==> src/rtl/fetch_sequencer.sv <==
// ============================================================================
// Module   : fetch_sequencer
// Purpose  : Run control, program counter and cycle/instruction counters
// Revision : 1.0  initial release
// ============================================================================
`default_nettype none

module fetch_sequencer #(
  parameter int unsigned        PW         = 10,
  parameter int unsigned        CW         = 16,
  parameter logic [PW-1:0]      START_ADDR = '0
) (
  input  logic          Clk,
  input  logic          Reset,
  input  logic          Start,
  input  logic          Halt,
  input  logic          BranchEn,
  input  logic          BranchRel,
  input  logic [PW-1:0] Target,
  input  logic          Stall,
  output logic [PW-1:0] PgmCtr,
  output logic          Running,
  output logic          Ack,
  output logic [CW-1:0] CycleCt,
  output logic [CW-1:0] InstCt
);

  typedef enum logic [1:0] {
    S_IDLE = 2'd0,
    S_ARM  = 2'd1,
    S_RUN  = 2'd2,
    S_DONE = 2'd3
  } state_t;

  state_t        r_state;
  logic [PW-1:0] r_pgmCtr;
  logic          r_ack;
  logic [CW-1:0] r_cycleCt;
  logic [CW-1:0] r_instCt;

  logic [CW-1:0] w_cycleInc;
  logic [CW-1:0] w_instInc;
  logic [PW-1:0] w_nextPc;

  // Counters stick at all-ones rather than wrapping.
  assign w_cycleInc = (r_cycleCt == '1) ? r_cycleCt : r_cycleCt + CW'(1);
  assign w_instInc  = (r_instCt  == '1) ? r_instCt  : r_instCt  + CW'(1);

  // PW-bit addition gives modulo-2**PW wrap for both signed offsets and +1.
  always_comb begin
    w_nextPc = r_pgmCtr + PW'(1);
    if (BranchEn) begin
      if (BranchRel) w_nextPc = r_pgmCtr + Target;
      else           w_nextPc = Target;
    end
  end

  always_ff @(posedge Clk) begin
    if (Reset) begin
      r_state   <= S_IDLE;
      r_pgmCtr  <= START_ADDR;
      r_ack     <= 1'b0;
      r_cycleCt <= '0;
      r_instCt  <= '0;
    end else begin
      case (r_state)
        S_IDLE, S_DONE: begin
          if (Start) begin
            r_state   <= S_ARM;
            r_pgmCtr  <= START_ADDR;
            r_ack     <= 1'b0;
            r_cycleCt <= '0;
            r_instCt  <= '0;
          end
        end
        S_ARM: begin
          if (!Start) r_state <= S_RUN;
        end
        S_RUN: begin
          // A fresh Start aborts the program ahead of anything the decoder asks.
          if (Start) begin
            r_state   <= S_ARM;
            r_pgmCtr  <= START_ADDR;
            r_ack     <= 1'b0;
            r_cycleCt <= '0;
            r_instCt  <= '0;
          end else begin
            r_cycleCt <= w_cycleInc;
            if (Halt) begin
              r_state  <= S_DONE;
              r_ack    <= 1'b1;
              r_instCt <= w_instInc;
            end else if (!Stall) begin
              r_pgmCtr <= w_nextPc;
              r_instCt <= w_instInc;
            end
          end
        end
        default: r_state <= S_IDLE;
      endcase
    end
  end

  assign PgmCtr  = r_pgmCtr;
  assign Ack     = r_ack;
  assign CycleCt = r_cycleCt;
  assign InstCt  = r_instCt;
  assign Running = (r_state == S_RUN);

endmodule

`default_nettype wire

==> config.mk <==
export PLATFORM = ihp-sg13g2
export DESIGN_NAME = fetch_sequencer
export DESIGN_NICKNAME = d
export VERILOG_FILES = /design/src/rtl/fetch_sequencer.sv
export SDC_FILE = /design/constraint.sdc
export NUM_CORES = 1
export LEC_CHECK = 0
export BUFFER_PORTS_ARGS = -buffer_cell sg13g2_buf_4
export CAP_MARGIN = 20
export CORE_MARGIN = 30
export CORE_UTILIZATION = 45
export CTS_CLUSTER_DIAMETER = 80
export CTS_CLUSTER_SIZE = 7
export DETAILED_ROUTE_END_ITERATION = 6
export MAX_ROUTING_LAYER = Metal4
export PLACE_DENSITY_LB_ADDON = 0.15
export RECOVER_POWER = 100
export SLEW_MARGIN = 20
export SYNTH_ARGS = -nofsm -noshare
export SYNTH_HDL_FRONTEND = slang
export SYNTH_SLANG_ARGS = --single-unit
==> constraint.sdc <==
create_clock -name Clk -period 2.6 [get_ports Clk]
set_clock_uncertainty 0.1 [all_clocks]
set_input_delay 0.52 -clock Clk [delete_from_list [all_inputs] [get_ports Clk]]
set_output_delay 0.52 -clock Clk [all_outputs]
set_load 0.005 [all_outputs]
==> impl_metrics.yaml, run 1 <==
grt:
  grt-ovfl-total: 0
  grt_usage: 0.0740
  grt_pass1_vias: 2753
  grt_max_degree: 9
  antenna_found_initial: 0
  grt_pass1_wl_microns: 17500
worst_setup_path:
  crit_path_end_kind: "flip-flop"
  cp.arrival_ns: 2.13
  crit-reg2reg-launch: "r_state[1]$_SDFFE_PP0P_"
  crit_fanout: 8
  critical_path_required_ns: 2.59
  crit_type: "in -> reg"
  r2r-end: "PgmCtr[6]$_SDFFE_PP0P_"
  timing.critical_path.from_type: "input pin"
  reg2reg_depth: 8
  regToRegSetupSlack_ns: 0.65
synth:
  synth-seq-cells: 45
  ys_warn_count: 1
  synth_most_common_cell: "nor2_1"
  yosys-top-cells-area: "dfrbpq_1, nor2_1, o21ai_1, xor2_1, a21oi_1"
  synthCells: 373
  synth_top_area_share: 0.410
  synth_top_area_cell: "dfrbpq_1"
  synth_common_cells: "nor2_1, dfrbpq_1, o21ai_1"
  ys_dominant_reg_cell: "dfrbpq_1"
  avgSynthCellArea_sq_um: 14.4
  ys_seq_area_frac: 0.410
  ys_types: 34
  syn_area_sq_um: 5370
timing:
  rsz0062_at_grt: "no"
  slew_violations: 0
  setup_tns_ns: 0
  clock.fmax_ghz: 0.468
  drv_fanout: 0
  maxSlewHeadroom: 0.791
  fin_crit_sh: 0.821
  worstMarginPinSlew_ns: 0.523
  whs_ns: 0.183
  finalSetupViolations: 0
  final_hold_viol_count: 0
  min_period_ns: 2.14
clocking:
  h-tree-depth: 3
  cts-root-buf: "buf_4"
  path_clk_slew_ns: 0.04
  holdBufCountCts: 0
  clock_latency_ns: 0.23
  cts_resized: 0
  cts_buffer_depth: 2
  cts_tree: "done"
  cts_made_buffers: 9
  cts_setup_buffers: 0
  cts.sinks: 45
floorplanning:
  ios: 61
  num_rows: 28
  fp.coreArea_sq_um: 11500
  die_x_microns: 169
  dieArea_sq_um: 28600
  die_h_microns: 169
  initial_core_util: 0.466
  n_tap_cell: 0
route:
  metal2_length_microns: 6470
  first_iter_violations: 147
  wl_metal3_microns: 4590
  top_layer_used: "Metal4"
  dr_wl_metal4_microns: 219
  postRouteAntennaNets: 0
  dr_total_vias: 2780
  dr.pass1.iters: 4
  drcViolationCount: 0
  finalWirelength_microns: 11300
  viasPerCell: 5.69
  post_drt_wl_per_cell_microns: 23.1
finish:
  nNetsFinal: 505
  finish.utilization: 0.576
  diodes: 0
  syn2layout_area_growth_pct: 23.6
  drive_gt1_frac: 0.0511
power_and_ir_drop:
  ir_worst_vdd_v: 0.00185
  p_leak_nw: 324
  p_total_mw: 1.31
  p_per_area_nw_per_um2: 197
worst_hold_path:
  min_path_cells: 2
  min_from: "Ack$_SDFFE_PP0P_"
  hold_path.class: "reg -> reg"
  min_to: "Ack$_SDFFE_PP0P_"
placement:
  dp.final_hpwl_microns: 9110
  routabilityCongestion: 0.638
  io_buffers: 60
run:
  max_cap_violations: 0
status:
  outcome: "complete, no violations"
-- critical path, stage by stage --
cell and delay [ns]:
dlygate4sd2_1 0.19, inv_1 0.09, nand2_1 0.21, nor3_1 0.47, nand2b_2 0.25, o21ai_1 0.15, a22oi_1 0.09, or2_1 0.12
o21ai_1 0.03
-- power by group --
group          total [mW]  internal (mW)  switching (mW)
Clock               0.285          0.131           0.154
Combinational      0.0879         0.0309          0.0569
Sequential          0.937          0.936         0.00146
-- cells by family after synthesis --
group	synth area share
and+or+nand+nor	0.293
AOI/OAI and AO/OA	0.145
DFF	0.410
xor gates and xnor gates	0.103
buffers and inverters	0.0368
muxes	0.0108
other	0.00135
-- cells in the final DEF, fill, tap and decap left out, drive strengths merged --
cell	count
nand2b	8
and3	7
dfrbpq	45
xnor2	18
mux2	3
nand3b	5
nor3	10
a21oi	30
nand3	19
nor2	58
nor2b	4
buf	40
inv	18
xor2	20
nor4	3
or2	7
nand4	8
or3	1
o21ai	34
nand2	32
and4	5
dlygate4sd2	43
a221oi	5
tiehi	45
a22oi	8
or4	1
a21o	3
and2	9
-- flip-flops by register name (all words and copies together), names as in the netlist --
name     count
Ack          1
CycleCt     16
InstCt      16
PgmCtr      10
r_state      2
-- layout make-up --
| class | instances | area [sq um] |
|---|---|---|
| Sequential cell | 45 | 2200 |
| Clock inverter | 3 | 16.3 |
| Multi-Input combinational cell | 298 | 2940 |
| Timing Repair Buffer | 74 | 943 |
| Inverter | 15 | 81.6 |
| Tie cell | 45 | 327 |
| Clock buffer | 9 | 131 |
| Fill cell | 672 | 4890 |
-- metal layers --
| metal | global-route usage | vias to the layer above |
|---|---|---|
| Metal1 | - | 1507 |
| Metal2 | 0.145 | 1229 |
| Metal3 | 0.0763 | 44 |
| Metal4 | 0 | 0 |
| Metal5 | - | - |
-- per-stage QoR --
stage / cell area (sq um) / setup slack (ns) / std cells
after global placement: 6550 / 0.573 / 477
final: 6640 / 0.465 / 489
after CTS: 6690 / 0.705 / 489
after global routing: 6640 / 0.321 / 489
after floorplan: 5690 / 0.735 / 417
after detailed placement: 6550 / 0.461 / 477
-- worst max path at each step --
stage	start	endpoint	slack, ns
final	Start	PgmCtr[6]$_SDFFE_PP0P_	0.46
after global routing	Start	PgmCtr[6]$_SDFFE_PP0P_	0.32
after CTS	Target[1]	PgmCtr[9]$_SDFFE_PP0P_	0.70
after detailed placement	Target[1]	PgmCtr[9]$_SDFFE_PP0P_	0.46
after global placement	Target[1]	PgmCtr[9]$_SDFFE_PP0P_	0.57
after floorplan	Target[1]	PgmCtr[9]$_SDFFE_PP0P_	0.74
Power figures use the tool's default switching activity.
==> run 2, diff against run 1 <==
==> constraint.sdc (replaced) <==
create_clock -name Clk -period 2.1 [get_ports Clk]
set_clock_uncertainty 0.1 [all_clocks]
set_input_delay 0.42 -clock Clk [delete_from_list [all_inputs] [get_ports Clk]]
set_output_delay 0.42 -clock Clk [all_outputs]
set_load 0.005 [all_outputs]
==> impl_metrics.yaml, run 2 (synthesized netlist as in run 1, its figures left out) <==
clocking:
  cts_made_buffers: 9
  cts_resized: 0
  cts-root-buf: "buf_4"
  cts_setup_buffers: 0
  path_clk_slew_ns: 0.05
  cts_tree: "done"
  cts_buffer_depth: 2
  h-tree-depth: 3
  cts.sinks: 45
  clock_latency_ns: 0.23
  holdBufCountCts: 0
timing:
  min_period_ns: 1.87
  maxSlewHeadroom: 0.867
  clock.fmax_ghz: 0.534
  setup_tns_ns: 0
  worstMarginPinSlew_ns: 0.334
  finalSetupViolations: 0
  rsz0062_at_grt: "no"
  layout_setup_ws_ns: 0.226
  slew_violations: 0
  drv_fanout: 0
  final_hold_viol_count: 0
  whs_ns: 0.198
  fin_crit_sh: 0.892
worst_setup_path:
  critical_path_required_ns: 2.09
  cp.arrival_ns: 1.86
  crit_path_end_kind: "flip-flop"
  crit_fanout: 5
  timing.critical_path.from_type: "input pin"
  r2r-end: "PgmCtr[9]$_SDFFE_PP0P_"
  crit-reg2reg-launch: "PgmCtr[1]$_SDFFE_PP0P_"
  reg2reg_depth: 9
  crit_type: "in -> reg"
  regToRegSetupSlack_ns: 0.31
placement:
  preCtsSetupSlack_ns: 0.0569
  io_buffers: 60
  routabilityCongestion: 0.637
  dp.cells: 480
  placed_area_sq_um: 6570
  dp.final_hpwl_microns: 9390
route:
  wl_metal3_microns: 4770
  dr_wl_metal4_microns: 279
  post_drt_wl_per_cell_microns: 23.8
  first_iter_violations: 167
  dr.pass1.iters: 4
  postRouteAntennaNets: 0
  dr_total_vias: 2846
  top_layer_used: "Metal4"
  finalWirelength_microns: 11700
  viasPerCell: 5.78
  metal2_length_microns: 6660
  drcViolationCount: 0
floorplanning:
  die_x_microns: 169
  initial_core_util: 0.466
  fp.coreArea_sq_um: 11500
  ios: 61
  dieArea_sq_um: 28600
  num_rows: 28
  n_tap_cell: 0
  die_h_microns: 169
finish:
  final_cells: 492
  mostFrequentLayoutCells: "nor2_1, dfrbpq_1, tiehi, dlygate4sd2_1, o21ai_1"
  syn2layout_area_growth_pct: 24.6
  multi_input_area_sq_um: 2950
  fillers: 665
  seq_area_sq_um: 2200
  diodes: 0
  layout.cells.most_common: "nor2_1"
  drive_gt1_frac: 0.0589
  final_area_sq_um: 6690
  nNetsFinal: 508
  finish.utilization: 0.580
power_and_ir_drop:
  p_leak_nw: 324
  ir_worst_vdd_v: 0.00312
  p_total_mw: 1.63
  p_per_area_nw_per_um2: 243
worst_hold_path:
  min_from: "CycleCt[15]$_SDFFE_PP0P_"
  min_to: "CycleCt[15]$_SDFFE_PP0P_"
  hold_path.class: "reg -> reg"
  min_path_cells: 2
grt:
  grt_pass1_wl_microns: 18200
  antenna_found_initial: 0
  grt_pass1_vias: 2861
  grt_max_degree: 9
  grt-ovfl-total: 0
  grt_usage: 0.0766
status:
  outcome: "complete, no violations"
run:
  max_cap_violations: 0
==> run 2: critical path, stage by stage <==
cell and delay [ns]:
buf_1 0.10, a22oi_1 0.12, o21ai_1 0.20, a21oi_1 0.16, or2_1 0.20, a221oi_1 0.19, nor3_2 0.11, nand3b_1 0.11
and4_1 0.11, a221oi_1 0.13
==> run 2: power breakdown <==
| group | switching (mW) | internal [mW] |
|---|---|---|
| registers | 0.00205 | 1.16 |
| clock network | 0.193 | 0.162 |
| logic | 0.0729 | 0.0399 |
| total | 0.268 | 1.36 |
==> run 2: worst max-delay path by stage <==
| stage | start | endpoint | slack [ns] | depth (start not counted) |
|---|---|---|---|---|
| 2_1_floorplan | Target[1] | PgmCtr[9]$_SDFFE_PP0P_ | 0.34 | 10 |
| 3_3_place_gp | Target[1] | PgmCtr[9]$_SDFFE_PP0P_ | 0.17 | 10 |
| 3_5_place_dp | Target[1] | PgmCtr[9]$_SDFFE_PP0P_ | 0.06 | 10 |
| 4_1_cts | Target[1] | PgmCtr[9]$_SDFFE_PP0P_ | 0.30 | 10 |
| 5_1_grt | Target[1] | PgmCtr[9]$_SDFFE_PP0P_ | 0.11 | 10 |
| 6_report | Target[1] | PgmCtr[9]$_SDFFE_PP0P_ | 0.23 | 10 |
==> run 2: layout make-up <==
type                            count  share of cell area
Clock buffer                        9              0.0195
Clock inverter                      3             0.00244
Timing Repair Buffer               77               0.146
Sequential cell                    45               0.330
Inverter                           15              0.0122
Tie cell                           45              0.0488
Multi-Input combinational cell    298               0.441
==> run 2: per-layer routing <==
| metal | GRT usage | vias to the layer above |
|---|---|---|
| Metal5 | - | - |
| Metal4 | 0 | 0 |
| Metal3 | 0.0793 | 56 |
| Metal2 | 0.150 | 1276 |
| Metal1 | - | 1514 |
==> run 3, diff against run 2 <==
--- a/config.mk
+++ b/config.mk
@@ -7,7 +7,7 @@
 export LEC_CHECK = 0
 export BUFFER_PORTS_ARGS = -buffer_cell sg13g2_buf_4
 export CAP_MARGIN = 20
-export CORE_MARGIN = 30
+export CORE_MARGIN = 18
 export CORE_UTILIZATION = 45
 export CTS_CLUSTER_DIAMETER = 80
 export CTS_CLUSTER_SIZE = 7
@@ -19,3 +19,4 @@
 export SYNTH_ARGS = -nofsm -noshare
 export SYNTH_HDL_FRONTEND = slang
 export SYNTH_SLANG_ARGS = --single-unit
+export TNS_END_PERCENT = 1
==> constraint.sdc (replaced) <==
create_clock -name Clk -period 2.15 [get_ports Clk]
set_clock_uncertainty 0.1 [all_clocks]
set_input_delay 0.43 -clock Clk [delete_from_list [all_inputs] [get_ports Clk]]
set_output_delay 0.43 -clock Clk [all_outputs]
set_load 0.005 [all_outputs]
==> impl_metrics.yaml, run 3 (synthesized netlist as in run 1, its figures left out) <==
timing:
  fin_crit_sh: 0.861
  drv_fanout: 0
  rsz0062_at_grt: "no"
  final_hold_viol_count: 0
  slew_violations: 0
  maxSlewHeadroom: 0.840
  finalSetupViolations: 0
  setup_tns_ns: 0
  min_period_ns: 1.85
  worstMarginPinSlew_ns: 0.400
  clock.fmax_ghz: 0.540
  layout_setup_ws_ns: 0.300
grt:
  grt_use_metal2: 0.196
  grt_pass1_vias: 2812
  grt_use_metal3: 0.0989
  grt-ovfl-total: 0
  antenna_found_initial: 0
  metal4_usage: 0
  top_usage_layer: "Metal2"
  grt_pass1_wl_microns: 17500
  grt_usage: 0.0983
  grt_max_degree: 9
clocking:
  h-tree-depth: 3
  path_clk_slew_ns: 0.04
  cts.sinks: 45
  cts_made_buffers: 9
  holdBufCountCts: 0
  clock_latency_ns: 0.23
  cts_buffer_depth: 2
  cts-root-buf: "buf_4"
  cts_tree: "done"
  cts_setup_buffers: 0
  cts_resized: 0
power_and_ir_drop:
  power.internal_mw: 1.33
  p_per_area_nw_per_um2: 238
  ir_worst_vdd_v: 0.00248
  p_leak_nw: 325
  clock_power_share: 0.217
  combPwrFrac: 0.068
  switchingPower_uw: 257
  seqPwrFrac: 0.715
  p_sw_frac: 0.162
floorplanning:
  n_tap_cell: 0
  ios: 61
  die_x_microns: 145
  initial_core_util: 0.466
  num_rows: 28
  dieArea_sq_um: 21100
  die_h_microns: 145
  fp.coreArea_sq_um: 11500
run:
  max_cap_violations: 0
placement:
  io_buffers: 60
  preCtsSetupSlack_ns: 0.163
  dp.final_hpwl_microns: 8490
  routabilityCongestion: 0.626
worst_setup_path:
  crit_path_end_kind: "flip-flop"
  critical_path.top_delay_family: "simple AND/OR/NAND/NOR gates"
  crit_fanout: 6
  timing.critical_path.from_type: "flip-flop"
  cp.arrival_ns: 1.86
  crit_path_max_incr_delay_ns: 0.39
  path_cells: "nand3_1 > nor4_1 > nand4_1 > a21oi_1 > nor2_1 > and3_1 > and2_1 > xnor2_1 > nor2_1"
  crit_type: "reg -> reg"
  path_buf_inv: 0
  critical_path_required_ns: 2.16
  crit_top_cell: "nor2_1"
  regToRegSetupSlack_ns: 0.30
  cpMaxStageDelayCell: "nor4_1"
route:
  dr.pass1.iters: 4
  drcViolationCount: 0
  postRouteAntennaNets: 0
  first_iter_violations: 181
  post_drt_wl_per_cell_microns: 21.7
  finalWirelength_microns: 10600
  viasPerCell: 5.71
  dr_total_vias: 2796
finish:
  mostFrequentLayoutCells: "nor2_1, dfrbpq_1, tiehi, dlygate4sd2_1, o21ai_1"
  drive_gt1_frac: 0.0551
  syn2layout_area_growth_pct: 24.2
  layout.cells.most_common: "nor2_1"
  diodes: 0
  fillers: 660
  nNetsFinal: 506
worst_hold_path:
  hold_path.class: "reg -> reg"
status:
  outcome: "complete, no violations"
run 3: final timing paths:
| check | from | end | cells past startpoint |
|---|---|---|---|
| worst max-delay path | InstCt[0]$_SDFFE_PP0P_ | InstCt[11]$_SDFFE_PP0P_ | 9 |
| worst max register to register | InstCt[0]$_SDFFE_PP0P_ | InstCt[11]$_SDFFE_PP0P_ | 9 |
| worst min register to register | CycleCt[15]$_SDFFE_PP0P_ | CycleCt[15]$_SDFFE_PP0P_ | 2 |
| worst min-delay path | CycleCt[15]$_SDFFE_PP0P_ | CycleCt[15]$_SDFFE_PP0P_ | 2 |
run 3: layer usage:
metal | up-vias | routed length (microns)
Metal2 | 1227 | 6000
Metal1 | 1508 | -
Metal3 | 61 | 4260
Metal5 | - | 0
Metal4 | 0 | 347
run 3: layout make-up:
| type | instances | area [sq um] | area share |
|---|---|---|---|
| clock buffers | 9 | 131 | 0.0196 |
| clock inverters | 3 | 16.3 | 0.00245 |
| inverters | 15 | 81.6 | 0.0122 |
| multi-input cells | 298 | 2940 | 0.442 |
| flip-flops and latches | 45 | 2200 | 0.331 |
| tie cells | 45 | 327 | 0.0490 |
| repair buffers | 75 | 965 | 0.145 |
run 3: power by group through the flow:
stage / registers, mW / logic (mW) / clock network (mW)
final: 1.13 / 0.107 / 0.344
after global routing: 1.13 / 0.120 / 0.390
after CTS: 1.13 / 0.108 / 0.359
after detailed placement: 1.15 / 0.108 / 0
after global placement: 1.15 / 0.106 / 0
after floorplan: 1.15 / 0.0666 / 0
run 3: metrics by stage:
stage	hold WS (ns)	instance area [sq um]	cells	utilization	power (mW)
finish	0.197	6670	490	0.578	1.58
global route	0.233	6670	490	0.578	1.64
CTS	0.206	6700	490	0.581	1.60
detailed placement	0.194	6550	478	0.568	1.26
global placement	0.195	6550	478	0.568	1.25
floorplan	0.169	5690	417	-	1.21
run 3: worst reg2reg max path: stages, from the launching register on:
cell	delay [ns]
dfrbpq_1	0.23
nand3_1	0.16
nor4_1	0.39
nand4_1	0.19
a21oi_1	0.12
nor2_1	0.11
and3_1	0.16
and2_1	0.11
xnor2_1	0.10
nor2_1	0.06
